[src/rtl/logic_pkg.sv]
// Shared encodings and types for the logic-unit command front end.
package logic_pkg;

    // Select encodings: bit 1 set means AND whatever bit 0 holds.
    localparam logic [1:0] SEL_XOR = 2'b00;
    localparam logic [1:0] SEL_OR  = 2'b01;
    localparam logic [1:0] SEL_AND = 2'b10;

    localparam int SEL_W = 2;
    localparam int TAG_W = 4;
    localparam int LU_W  = 32;

    typedef enum logic [1:0] {
        IDLE  = 2'd0,
        DRIVE = 2'd1,
        HOLD  = 2'd2
    } state_t;

    typedef struct packed {
        logic [SEL_W-1:0] sel;
        logic [LU_W-1:0]  a;
        logic [LU_W-1:0]  b;
        logic [TAG_W-1:0] tag;
    } cmd_t;

endpackage

[src/rtl/cmd_fifo.sv]
// Synchronous command FIFO with full/empty/count and same-cycle push/pop.
module cmd_fifo #(
    parameter int DEPTH = 4,
    parameter int DW    = 8
) (
    input  logic                     clk,
    input  logic                     rst_n,
    input  logic                     push,
    input  logic [DW-1:0]            din,
    input  logic                     pop,
    output logic [DW-1:0]            dout,
    output logic                     full,
    output logic                     empty,
    output logic [$clog2(DEPTH):0]   count
);

    localparam int AW = $clog2(DEPTH);
    localparam logic [AW-1:0] PTR_ONE = 1;
    localparam logic [AW:0]   CNT_ONE = 1;
    localparam logic [AW:0]   CNT_MAX = DEPTH[AW:0];

    logic [DW-1:0] mem [DEPTH];
    logic [AW-1:0] wr_ptr;
    logic [AW-1:0] rd_ptr;
    logic          do_push;
    logic          do_pop;

    assign do_push = push && !full;
    assign do_pop  = pop && !empty;
    assign full    = (count == CNT_MAX);
    assign empty   = (count == '0);
    assign dout    = mem[rd_ptr];

    // Pointer and occupancy bookkeeping; pointers wrap naturally since DEPTH is a power of two.
    always_ff @(posedge clk or negedge rst_n) begin
        if (!rst_n) begin
            wr_ptr <= '0;
            rd_ptr <= '0;
            count  <= '0;
        end else begin
            if (do_push) wr_ptr <= wr_ptr + PTR_ONE;
            if (do_pop)  rd_ptr <= rd_ptr + PTR_ONE;
            case ({do_push, do_pop})
                2'b10:   count <= count + CNT_ONE;
                2'b01:   count <= count - CNT_ONE;
                default: count <= count;
            endcase
        end
    end

    // Storage array; contents need no reset because count gates every read.
    always_ff @(posedge clk) begin
        if (do_push) mem[wr_ptr] <= din;
    end

endmodule

[src/rtl/logic_cmd_issuer.sv]
// Command front end: buffers logic-unit commands, drives the unit from
// registers, captures its result a cycle later and returns it tagged.
module logic_cmd_issuer
    import logic_pkg::*;
#(
    parameter int DEPTH = 4,
    parameter int WIDTH = 32,
    parameter int CHECK = 1
) (
    input  logic             clk,
    input  logic             rst_n,
    input  logic             in_valid,
    output logic             in_ready,
    input  logic [SEL_W-1:0] in_sel,
    input  logic [WIDTH-1:0] in_a,
    input  logic [WIDTH-1:0] in_b,
    input  logic [TAG_W-1:0] in_tag,
    output logic [WIDTH-1:0] lu_a,
    output logic [WIDTH-1:0] lu_b,
    output logic [SEL_W-1:0] lu_sel,
    input  logic [WIDTH-1:0] lu_result,
    output logic             out_valid,
    input  logic             out_ready,
    output logic [WIDTH-1:0] out_result,
    output logic [TAG_W-1:0] out_tag,
    output logic [SEL_W-1:0] out_sel,
    output logic             busy,
    output logic [15:0]      done_count,
    output logic             err
);

    localparam int CW = SEL_W + 2 * WIDTH + TAG_W;

    state_t                 state, state_nxt;
    logic                   fifo_full, fifo_empty;
    logic [$clog2(DEPTH):0] fifo_count;
    logic [CW-1:0]          fifo_dout;
    logic [SEL_W-1:0]       hd_sel;
    logic [WIDTH-1:0]       hd_a, hd_b;
    logic [TAG_W-1:0]       hd_tag;
    logic [TAG_W-1:0]       tag_p1;
    logic                   pop, capture, complete;

    function automatic logic [WIDTH-1:0] golden(input logic [WIDTH-1:0] a,
                                                input logic [WIDTH-1:0] b,
                                                input logic [SEL_W-1:0] sel);
        if ((sel & SEL_AND) != '0) return a & b;
        else if (sel == SEL_OR)    return a | b;
        else                       return a ^ b;
    endfunction

    assign in_ready = !fifo_full;
    assign busy     = (fifo_count != '0) || (state != IDLE);
    assign {hd_sel, hd_a, hd_b, hd_tag} = fifo_dout;

    cmd_fifo #(.DEPTH(DEPTH), .DW(CW)) u_fifo (
        .clk   (clk),
        .rst_n (rst_n),
        .push  (in_valid),
        .din   ({in_sel, in_a, in_b, in_tag}),
        .pop   (pop),
        .dout  (fifo_dout),
        .full  (fifo_full),
        .empty (fifo_empty),
        .count (fifo_count)
    );

    // FSM state register.
    always_ff @(posedge clk or negedge rst_n) begin
        if (!rst_n) state <= IDLE;
        else        state <= state_nxt;
    end

    // Next state plus pop/capture/complete strobes.
    always_comb begin
        state_nxt = state;
        pop       = 1'b0;
        capture   = 1'b0;
        complete  = 1'b0;
        case (state)
            IDLE: begin
                if (!fifo_empty) begin
                    pop       = 1'b1;
                    state_nxt = DRIVE;
                end
            end
            DRIVE: begin
                capture   = 1'b1;
                state_nxt = HOLD;
            end
            HOLD: begin
                if (out_ready) begin
                    complete = 1'b1;
                    if (!fifo_empty) begin
                        pop       = 1'b1;
                        state_nxt = DRIVE;
                    end else begin
                        state_nxt = IDLE;
                    end
                end
            end
            default: state_nxt = IDLE;
        endcase
    end

    // Stage p1: operands/select to the logic unit plus tag shadow, held between commands.
    always_ff @(posedge clk or negedge rst_n) begin
        if (!rst_n) begin
            lu_a   <= '0;
            lu_b   <= '0;
            lu_sel <= '0;
            tag_p1 <= '0;
        end else if (pop) begin
            lu_a   <= hd_a;
            lu_b   <= hd_b;
            lu_sel <= hd_sel;
            tag_p1 <= hd_tag;
        end
    end

    // Stage p2: result capture and output valid; fields frozen while HOLD waits.
    always_ff @(posedge clk or negedge rst_n) begin
        if (!rst_n) begin
            out_result <= '0;
            out_tag    <= '0;
            out_sel    <= '0;
            out_valid  <= 1'b0;
        end else if (capture) begin
            out_result <= lu_result;
            out_tag    <= tag_p1;
            out_sel    <= lu_sel;
            out_valid  <= 1'b1;
        end else if (complete) begin
            out_valid  <= 1'b0;
        end
    end

    // Completed-handshake counter, wraps at 16 bits.
    always_ff @(posedge clk or negedge rst_n) begin
        if (!rst_n)        done_count <= '0;
        else if (complete) done_count <= done_count + 16'd1;
    end

    // Sticky golden-mismatch flag, set at the capture edge.
    always_ff @(posedge clk or negedge rst_n) begin
        if (!rst_n) begin
            err <= 1'b0;
        end else if ((CHECK != 0) && capture && (golden(lu_a, lu_b, lu_sel) != lu_result)) begin
            err <= 1'b1;
        end
    end

endmodule

[config.mk]
export PLATFORM = ihp-sg13g2
export DESIGN_NAME = logic_cmd_issuer
export DESIGN_NICKNAME = d
export VERILOG_FILES = /design/src/rtl/logic_pkg.sv /design/src/rtl/cmd_fifo.sv /design/src/rtl/logic_cmd_issuer.sv
export SDC_FILE = /design/constraint.sdc
export NUM_CORES = 1
export LEC_CHECK = 0
export BUFFER_PORTS_ARGS = -buffer_cell sg13g2_buf_2
export CELL_PAD_IN_SITES_DETAIL_PLACEMENT = 1
export CELL_PAD_IN_SITES_GLOBAL_PLACEMENT = 1
export CORE_MARGIN = 24
export CORE_UTILIZATION = 25
export CTS_CLUSTER_SIZE = 6
export DETAILED_ROUTE_END_ITERATION = 8
export GPL_ROUTABILITY_DRIVEN = 0
export PLACE_DENSITY = 0.53
export SETUP_SLACK_MARGIN = 0.02
export SYNTH_ARGS = -nofsm -noshare
export SYNTH_HDL_FRONTEND = slang
export SYNTH_SLANG_ARGS = --single-unit
[constraint.sdc]
create_clock -name clk -period 2.1 [get_ports clk]
set_input_delay 0 -clock clk [delete_from_list [all_inputs] [get_ports clk]]
set_output_delay 0 -clock clk [all_outputs]
set_load 0.1 [all_outputs]
==> impl_metrics.tcl, run 1 <==
set metrics [dict create \
    path_buf_inv 2 \
    power_density_mw_per_mm2 927 \
    syn_area_mm2 0.0344 \
    hold_viol 0 \
    drt-initial-drc-count 390 \
    dieArea_mm2 0.176 \
    design.core.area_mm2 0.136 \
    crit_chain "or2_1 -> buf_1 -> buf_1 -> nand4_1 -> nand4_1 -> and4_1 -> nand4_1 -> nor4_1 -> o21ai_1" \
    seq_area_frac_synth_pct 59.1 \
    irDropWorstVdd_v 0.0112 \
    fin_cells 2052 \
    crit_type "reg2reg" \
    yosys.area.top_type "dfrbpq_1" \
    root_buffer "buf_16" \
    synthXorXnorAreaFrac_pct 1.31 \
    grt_pass1_vias 13979 \
    drt-metal2-wl_um 45100 \
    synthSimpleGateAreaFrac_pct 6.38 \
    syn_to_final_growth_pct 30.0 \
    taps 0 \
    ioPinCount 230 \
    die_y_um 419 \
    slowest_stage "dfrbpq_1" \
    fin_setup_tns_ns 0 \
    max_freq_ghz 0.586 \
    postLayoutSetupSlackWorst_ns 0.392 \
    vias 12176 \
    tritoncts "built" \
    ys_top_cells_by_area "dfrbpq_1 (59%), mux2_1 (21%), mux4_1 (7.8%), buf_1 (2.4%), nand4_1 (1.7%)" \
    overflow 0 \
    fin_crit_sh_pct 81.3 \
    rsz0062_at_grt "no" \
    ys_warn_count 1 \
    netlist_instances 1329 \
    setup_violations 0 \
    routed_wl_um 86800 \
    syn-mean-instance-area_um2 25.9 \
    synth_comb_area_leader "multiplexers" \
    fp.dieW_um 419 \
    dr_wl_metal4_um 538 \
    cp-end-kind "flop" \
    numCtsBuffers 87 \
    max_slew_margin_pct 83.3 \
    ant_nets 0 \
    nFillCells 8949 \
    antenna_found_initial 2 \
    clockBufferDepth 3 \
    synth.most_common_cell "dfrbpq_1" \
    synth_top_cells_by_count "dfrbpq_1 (415), mux2_1 (395), buf_1 (113)" \
    drt-vias-per-instance 5.93 \
    fanout_violations 1 \
    cp_common_cell "nand4_1" \
    final_area_mm2 0.0447 \
    grt_max_degree 17 \
    maxCapViolCount 0 \
    period_needed_ns 1.71 \
    leakage_uw 5.92 \
    wire_per_inst_um 42.3 \
    port_buffers 229 \
    grt_pass1_wl_um 123000 \
    drive_gt1_share_pct 17.9 \
    ys_ff_latch 415 \
    diodes 0 \
    clk_pin_slew_ns 0.03 \
    htreeDepth 4 \
    hp-class "in2reg" \
    violations "max-fanout violations" \
    wl_metal3_um 41100 \
    cp_max_fo 8 \
    track_usage_pct 6.40 \
    drv_slew 0 \
    cts_setup_buffers 0 \
    first_pass_iters 4 \
    synth_top_cell_area_share_pct 59.1 \
    status "finished, violations left" \
    nets 2148 \
    worstMarginPinSlew_ns 0.419 \
    critPathLaunchType "flop" \
    muxShareOfSynthArea_pct 28.6 \
    hpwl_um 68600 \
    worst_path_dominant_cell_family "simple AND/OR/NAND/NOR gates" \
    num_rows 97 \
    cts_sinks 415 \
    synth_flop_cell "dfrbpq_1" \
    post_cts_resized 0 \
    drc_errors 0 \
    dp.cells 1848 \
    clk_latency_ns 0.35 \
    critical-path-max-stage-delay_ns 0.24 \
    start_util_pct 25.3 \
    crit_required_ns 2.32 \
    dpl-instance-area_mm2 0.0386 \
    yosysUniqueCellTypes 30 \
    pre_cts_slack_ns 0.401 \
    fin_skew_ns 0.0237 \
    synth_compound_area_share_pct 1.30 \
    worstPathArrival_ns 1.93 \
]
final cells by class:
type / instances / area [µm²] / area share [%]
clock inverters: 2 / 16.3 / 0.0365
inverters: 7 / 38.1 / 0.0852
clock buffers: 97 / 4400 / 9.84
flip-flops and latches: 415 / 20300 / 45.5
multi-input cells: 771 / 12900 / 28.9
repair buffers: 480 / 4980 / 11.1
tie cells: 280 / 2030 / 4.54
path summary, 6_finish.rpt:
| kind | startpoint | to | slack (ns) | depth (start not counted) |
|---|---|---|---|---|
| setup / recovery | lu_sel[0] | err | 0.39 | 9 |
| hold / removal | in_b[14] | u_fifo.mem[0][18] | 0.24 | 3 |
| setup reg to reg | lu_sel[0] | err | 0.39 | 9 |
| hold reg to reg | done_count[15] | done_count[15] | 0.28 | 1 |
| max in group asynchronous | rst_n | lu_b[22] | 1.10 | 5 |
| min in group asynchronous | rst_n | done_count[1] | 0.27 | 2 |
state kept, by name, summed over array words and instances (netlist names):
register / count
u_fifo.mem: 280
lu_a: 32
lu_b: 32
out_result: 32
done_count: 16
out_tag: 4
tag_p1: 4
u_fifo.count: 3
lu_sel: 2
out_sel: 2
state: 2
u_fifo.rd_ptr: 2
u_fifo.wr_ptr: 2
err: 1
out_valid: 1
per-layer routing:
metal	vias to the layer above	GRT usage (%)	share of wire (%)
Metal1	6407	-	-
Metal2	5698	14.7	52
Metal3	69	11.1	47
Metal4	2	0.0615	0.62
Metal5	-	0	0.016
repair_timing:
item | 4_1_cts | 5_1_grt
endpoints found under the hold margin | 323 | 0
setup endpoints to repair | 0 | 0
hold buffers | 105 | 0
metrics by stage:
| step | power (µW) | util, % | hold slack [ns] |
|---|---|---|---|
| floorplan | 28200 | - | 0.0810 |
| global placement | 31800 | 28.4 | 0.185 |
| detailed placement | 32100 | 28.4 | 0.196 |
| CTS | 41900 | 32.9 | 0.189 |
| global route | 43300 | 32.9 | 0.120 |
| finish | 41400 | 32.9 | 0.235 |
logic make-up (layout without fill, tap and decap cells):
kind of cell / Yosys count / after routing
AO/OA/AOI/OAI: 49 / 49
other: 1 / 280
XOR/XNOR: 31 / 31
multiplexers: 465 / 465
AND/OR/NAND/NOR: 226 / 226
buffers and inverters: 142 / 586
flip-flops: 415 / 415
power by group:
group          internal [µW]  switching [µW]
Clock                   6690            2850
Combinational           6170            7460
Sequential             16200            2060
tightest hold or removal path: cells and delay by family:
kind | cells | cell delay (ns)
buf+inv | 2 | 0.44
mux | 1 | 0.09
placed cells by master, fill, tap and decap left out:
master	Yosys	final
xnor2_1	21	21
or4_1	1	1
nand3_1	6	6
nor4_1	1	1
mux2_1	395	395
inv_4	0	1
and2_1	4	4
nor4_2	1	1
or3_1	24	24
buf_1	113	108
or2_1	26	26
nand2_1	48	48
nand4_1	53	53
inv_1	7	8
a21oi_1	26	26
mux4_1	70	70
xor2_1	10	10
nand3b_1	2	2
o21ai_1	22	22
dlygate4sd3_1	0	105
buf_8	5	1
tiehi	1	280
and4_1	7	7
buf_16	0	97
dfrbpq_1	415	415
buf_4	1	8
and3_2	2	2
nor2_1	14	14
a21o_1	1	1
nor3_1	18	18
nand2b_1	3	3
buf_2	16	258
nor2b_1	16	16
Power figures use the tool's default switching activity.
==> run 2: changes to the inputs <==
==> constraint.sdc (replaced) <==
create_clock -name clk -period 1.7 [get_ports clk]
set_input_delay 0 -clock clk [delete_from_list [all_inputs] [get_ports clk]]
set_output_delay 0 -clock clk [all_outputs]
set_load 0.1 [all_outputs]
==> run 2 against run 1 <==
Against the previous run: the flow still finishes with violations (max-fanout violations); sequential cell count unchanged; first-iteration DRC count increased by 21%; critical path depth decreased by 1; die area unchanged; clock-buffer cell count increased by 7; sequential share of layout area decreased by 0.22 points; total power increased by 24%; critical endpoint unchanged.
==> impl_metrics.tcl, run 2 (synthesis gave the netlist of run 1 again) <==
set metrics [dict create \
    fp.dieW_um 419 \
    ioPinCount 230 \
    power_switching_uw 15400 \
    regArea_mm2 0.0203 \
    holdWs_ns 0.101 \
    hpwl_um 68400 \
    period_needed_ns 1.56 \
    p_int_uw 36100 \
    power.total_uw 51500 \
    first_pass_iters 5 \
    crit_type "reg2reg" \
    drive_gt1_share_pct 19.1 \
    violations "max-fanout violations" \
    pwr-share-clk_pct 23.1 \
    grt_max_degree 17 \
    max_freq_ghz 0.641 \
    worstMarginPinSlew_ns 0.340 \
    nets 2153 \
    irDropWorstVdd_v 0.0172 \
    clk_latency_ns 0.34 \
    regMostFlops "u_fifo.mem" \
    root_buffer "buf_16" \
    drt-vias-per-instance 5.98 \
    diodes 0 \
    vias 12341 \
    layout_commonest_cell "dfrbpq_1" \
    cp-end-kind "flop" \
    tritoncts "built" \
    fin_util_pct 33.1 \
    overflow 0 \
    dp.cells 1854 \
    drc_errors 0 \
    switching_share_pct 29.9 \
    htreeDepth 4 \
    fin_skew_ns 0.0175 \
    max_slew_margin_pct 86.5 \
    dieArea_mm2 0.176 \
    nFillCells 8953 \
    clockBufferDepth 3 \
    start_util_pct 25.3 \
    comb_power_share_pct 33.2 \
    die_y_um 419 \
    hp-class "in2async" \
    taps 0 \
    final_cell_mix "dfrbpq_1 (409), mux2_1 (395), tiehi (280)" \
    cts_sinks 415 \
    grt_pass1_vias 13941 \
    wire_per_inst_um 42.1 \
    fin_cells 2064 \
    num_rows 97 \
    p_seq_share_pct 43.7 \
    design.core.area_mm2 0.136 \
    routed_wl_um 86900 \
    drv_slew 0 \
    syn_to_final_growth_pct 30.7 \
    power_density_mw_per_mm2 1150 \
    drt-initial-drc-count 471 \
    crit_required_ns 1.90 \
    critPathLaunchType "flop" \
    setup_violations 0 \
    fanout_violations 1 \
    antenna_found_initial 1 \
    largest_reg_flops 280 \
    hold_viol 0 \
    fin_crit_sh_pct 91.8 \
    numCtsBuffers 87 \
    grt_pass1_wl_um 124000 \
    maxCapViolCount 0 \
    cp_max_fo 8 \
    leakage_uw 5.90 \
    cts_setup_buffers 0 \
    rsz0062_at_grt "no" \
    track_usage_pct 6.42 \
    status "finished, violations left" \
    multi_input_comb_area_mm2 0.0129 \
    clk_pin_slew_ns 0.03 \
    port_buffers 229 \
    worstPathArrival_ns 1.76 \
    ant_nets 0 \
]
[run 2: cell count changes in the layout (fill, tap and decap cells not counted)]
cell,before,now
buf_4,8,10
nand2_1,48,47
buf_2,258,269
nand2_2,0,1
dfrbpq_1,415,409
dlygate4sd3_1,105,104
buf_8,1,8
dfrbpq_2,0,6
buf_1,108,101
[run 2: path summary, 6_finish.rpt]
path                            depth (start not counted)      startpoint             end  slack [ns]
worst max register to register                          8       lu_sel[1]             err        0.14
worst max-delay path                                    8       lu_sel[1]             err        0.14
min in group clk                                        3       out_ready        state[1]        0.25
max in group asynchronous                               4           rst_n        lu_a[17]        1.11
worst min-delay path                                    2           rst_n        lu_b[17]        0.10
worst min register to register                          1  done_count[15]  done_count[15]        0.28
[run 2: metal layers]
layer	wire length (µm)	vias up	share of wire, %	GRT usage [%]
Metal3	42300	83	49	11.3
Metal5	43	-	0.049	0
Metal1	-	6420	-	-
Metal4	863	4	0.99	0.0497
Metal2	43700	5834	50	14.5
[run 2: worst max-delay path, cell delays in order (launching register included)]
cell and delay, ns:
dfrbpq_2 0.22, or2_1 0.17, buf_1 0.19, nand4_1 0.18, nand4_1 0.08, nand4_1 0.16, or4_1 0.19, nor4_1 0.15
o21ai_1 0.09
[run 2: what timing repair did]
item | 4_1_cts | 5_1_grt
endpoints found under the hold margin | 320 | 0
setup endpoints to repair | 0 | 1
hold buffers | 104 | 0
gates resized for setup | 0 | 1
[run 2: power groups by stage]
stage / Clock [µW] / Combinational, µW / Sequential [µW]
2_1_floorplan: 0 / 9250 / 25600
3_3_place_gp: 0 / 17000 / 22600
3_5_place_dp: 0 / 17100 / 22700
4_1_cts: 12000 / 17400 / 22600
5_1_grt: 12400 / 18300 / 23000
6_report: 11900 / 17100 / 22500
[run 2: cell type report]
cell class                      instances  share of cell area, %
Clock buffer                          104                   9.90
Clock inverter                          2                 0.0363
Inverter                                7                 0.0847
Multi-Input combinational cell        771                   28.8
Sequential cell                       415                   45.2
Tie cell                              280                   4.52
Timing Repair Buffer                  485                   11.5
[run 2: per-stage QoR]
stage / setup slack, ns / cell area, µm² / setup TNS (ns)
2_1_floorplan: -0.0559 / 36400 / -0.0754
3_3_place_gp: 0.137 / 38800 / 0
3_5_place_dp: 0.106 / 38800 / 0
4_1_cts: 0.0945 / 45000 / 0
5_1_grt: 0.0208 / 45000 / 0
6_report: 0.140 / 45000 / 0
==> run 3: changes to the inputs <==
==> constraint.sdc (replaced) <==
create_clock -name clk -period 1.7 [get_ports clk]
set_input_delay 0.34 -clock clk [delete_from_list [all_inputs] [get_ports clk]]
set_output_delay 0.34 -clock clk [all_outputs]
set_load 0.1 [all_outputs]
==> run 3 against run 2 <==
Against the previous run: global-route usage about the same; routed wire length shrank 0.50%; critical path depth grew 1; cell area decreased by 3.3%; largest power group unchanged; the flow still finishes with violations (max-fanout violations); highest routed layer unchanged; die area stayed put; non-clock buffer count fell by 103; hold slack gained 0.087 ns; combinational power barely moved; core utilization down 1.1 points.
==> impl_metrics.tcl, run 3 (synthesis gave the netlist of run 1 again) <==
set metrics [dict create \
    worst_path_dominant_cell_family "simple AND/OR/NAND/NOR gates" \
    p_seq_share_pct 43.6 \
    cp_max_fo 7 \
    grt_pass1_vias 13620 \
    port_buffers 229 \
    post_cts_resized 0 \
    worstMarginPinSlew_ns 0.372 \
    rsz0062_at_grt "no" \
    violations "max-fanout violations" \
    htreeDepth 4 \
    syn_to_final_growth_pct 26.3 \
    grt_pass1_wl_um 122000 \
    period_needed_ns 1.52 \
    crit_type "reg2reg" \
    ioPinCount 230 \
    irDropWorstVdd_v 0.0142 \
    slowest_stage "dfrbpq_2" \
    switching_share_pct 29.8 \
    fin_cells 1963 \
    drc_errors 0 \
    regMostFlops "u_fifo.mem" \
    crit_cells 9 \
    root_buffer "buf_16" \
    largest_reg_flops 280 \
    routed_wl_um 86400 \
    cp-end-kind "flop" \
    numCtsBuffers 87 \
    die_y_um 419 \
    p_int_uw 36100 \
    fanout_violations 1 \
    drv_slew 0 \
    power.total_uw 51500 \
    ant_nets 0 \
    worstSetupEndpoint "err" \
    fin_skew_ns 0.0109 \
    comb_power_share_pct 33.2 \
    reg2reg_depth 9 \
    crit_chain "buf_1 -> inv_1 -> buf_1 -> nand4_1 -> nand4_1 -> nand4_1 -> or4_1 -> nor4_1 -> o21ai_1" \
    reg2reg_slack_ns 0.18 \
    pwr-share-clk_pct 23.2 \
    status "finished, violations left" \
    design.core.area_mm2 0.136 \
    final_area_mm2 0.0435 \
    crit_required_ns 1.92 \
    max_slew_margin_pct 85.2 \
    tritoncts "built" \
    final_cell_mix "dfrbpq_1 (409), mux2_1 (395), tiehi (280)" \
    drive_gt1_share_pct 20.6 \
    r2r-end "err" \
    power_switching_uw 15400 \
    track_usage_pct 6.39 \
    hpwl_um 68700 \
    hp-class "in2reg" \
    cts_sinks 415 \
    maxCapViolCount 0 \
    dpl-instance-area_mm2 0.0390 \
    nets 2050 \
    dp.cells 1855 \
    cp_common_cell "nand4_1" \
    diodes 0 \
    fin_setup_tns_ns 0 \
    power_density_mw_per_mm2 1180 \
    antenna_found_initial 2 \
    layout_commonest_cell "dfrbpq_1" \
    clk_pin_slew_ns 0.03 \
    drt-vias-per-instance 6.04 \
    wl_metal3_um 41900 \
    start_util_pct 25.3 \
    drt-initial-drc-count 370 \
    path_buf_inv 3 \
    num_rows 97 \
    fin_crit_sh_pct 89.2 \
    cts_setup_buffers 0 \
    cp-startpoint "lu_sel[1]" \
    dieArea_mm2 0.176 \
    first_pass_iters 4 \
    vias 11851 \
    grt_max_degree 17 \
    clk_latency_ns 0.34 \
    hold_viol 0 \
    max_freq_ghz 0.659 \
    reg2reg_from "lu_sel[1]" \
    critical-path-max-stage-delay_ns 0.21 \
    leakage_uw 5.98 \
    postCtsHoldBufs 0 \
    wire_per_inst_um 44.0 \
    setup_violations 0 \
    critPathLaunchType "flop" \
    dr_wl_metal4_um 487 \
    worstPathArrival_ns 1.73 \
    taps 0 \
    drt-metal2-wl_um 44000 \
    overflow 0 \
    clockBufferDepth 3 \
    fp.dieW_um 419 \
]
run 3: layer usage:
layer   up-vias  share of wire (%)  GRT usage [%]
Metal3       46                 49           11.4
Metal4        4               0.56         0.0331
Metal5        -              0.032              0
Metal1     6203                  -              -
Metal2     5598                 51           14.4
run 3: worst register-to-register path, delay by kind of cell (launching register included):
family | cells | stage delay [ns]
flip-flops | 1 | 0.21
AND/OR/NAND/NOR | 5 | 0.74
AO/OA/AOI/OAI | 1 | 0.08
buffers and inverters | 3 | 0.37
run 3: worst min-delay path by stage:
stage / slack (ns) / from / to / cells past startpoint
after floorplan: 0.30 / tag_p1[0] / out_tag[0] / 1
after global placement: 0.27 / done_count[2] / done_count[2] / 1
after detailed placement: 0.27 / done_count[2] / done_count[2] / 1
after CTS: 0.14 / out_ready / state[1] / 2
after global routing: 0.15 / in_a[24] / u_fifo.mem[3][60] / 2
final: 0.19 / out_ready / state[1] / 2
run 3: power groups by stage:
stage | registers [µW] | logic, µW | clock network (µW)
floorplan | 25600 | 9250 | 0
global placement | 22500 | 17200 | 0
detailed placement | 22700 | 17300 | 0
CTS | 22600 | 17300 | 12100
global route | 23000 | 18200 | 12500
finish | 22500 | 17100 | 11900
run 3: per-stage QoR:
step	hold WS [ns]	util (%)	setup WS (ns)
6_report	0.187	32.0	0.183
5_1_grt	0.149	32.0	0.0259
4_1_cts	0.139	32.0	0.134
3_5_place_dp	0.273	28.7	0.0368
3_3_place_gp	0.273	28.7	0.0237
2_1_floorplan	0.299	-	-0.0721
run 3: final cells by class:
class	count	area, µm²
clock buffers	106	4470
clock inverters	2	16.3
inverters	7	38.1
multi-input cells	771	12900
repair buffers	382	3630
fillers	8976	92400
tie cells	280	2030
flip-flops and latches	415	20300
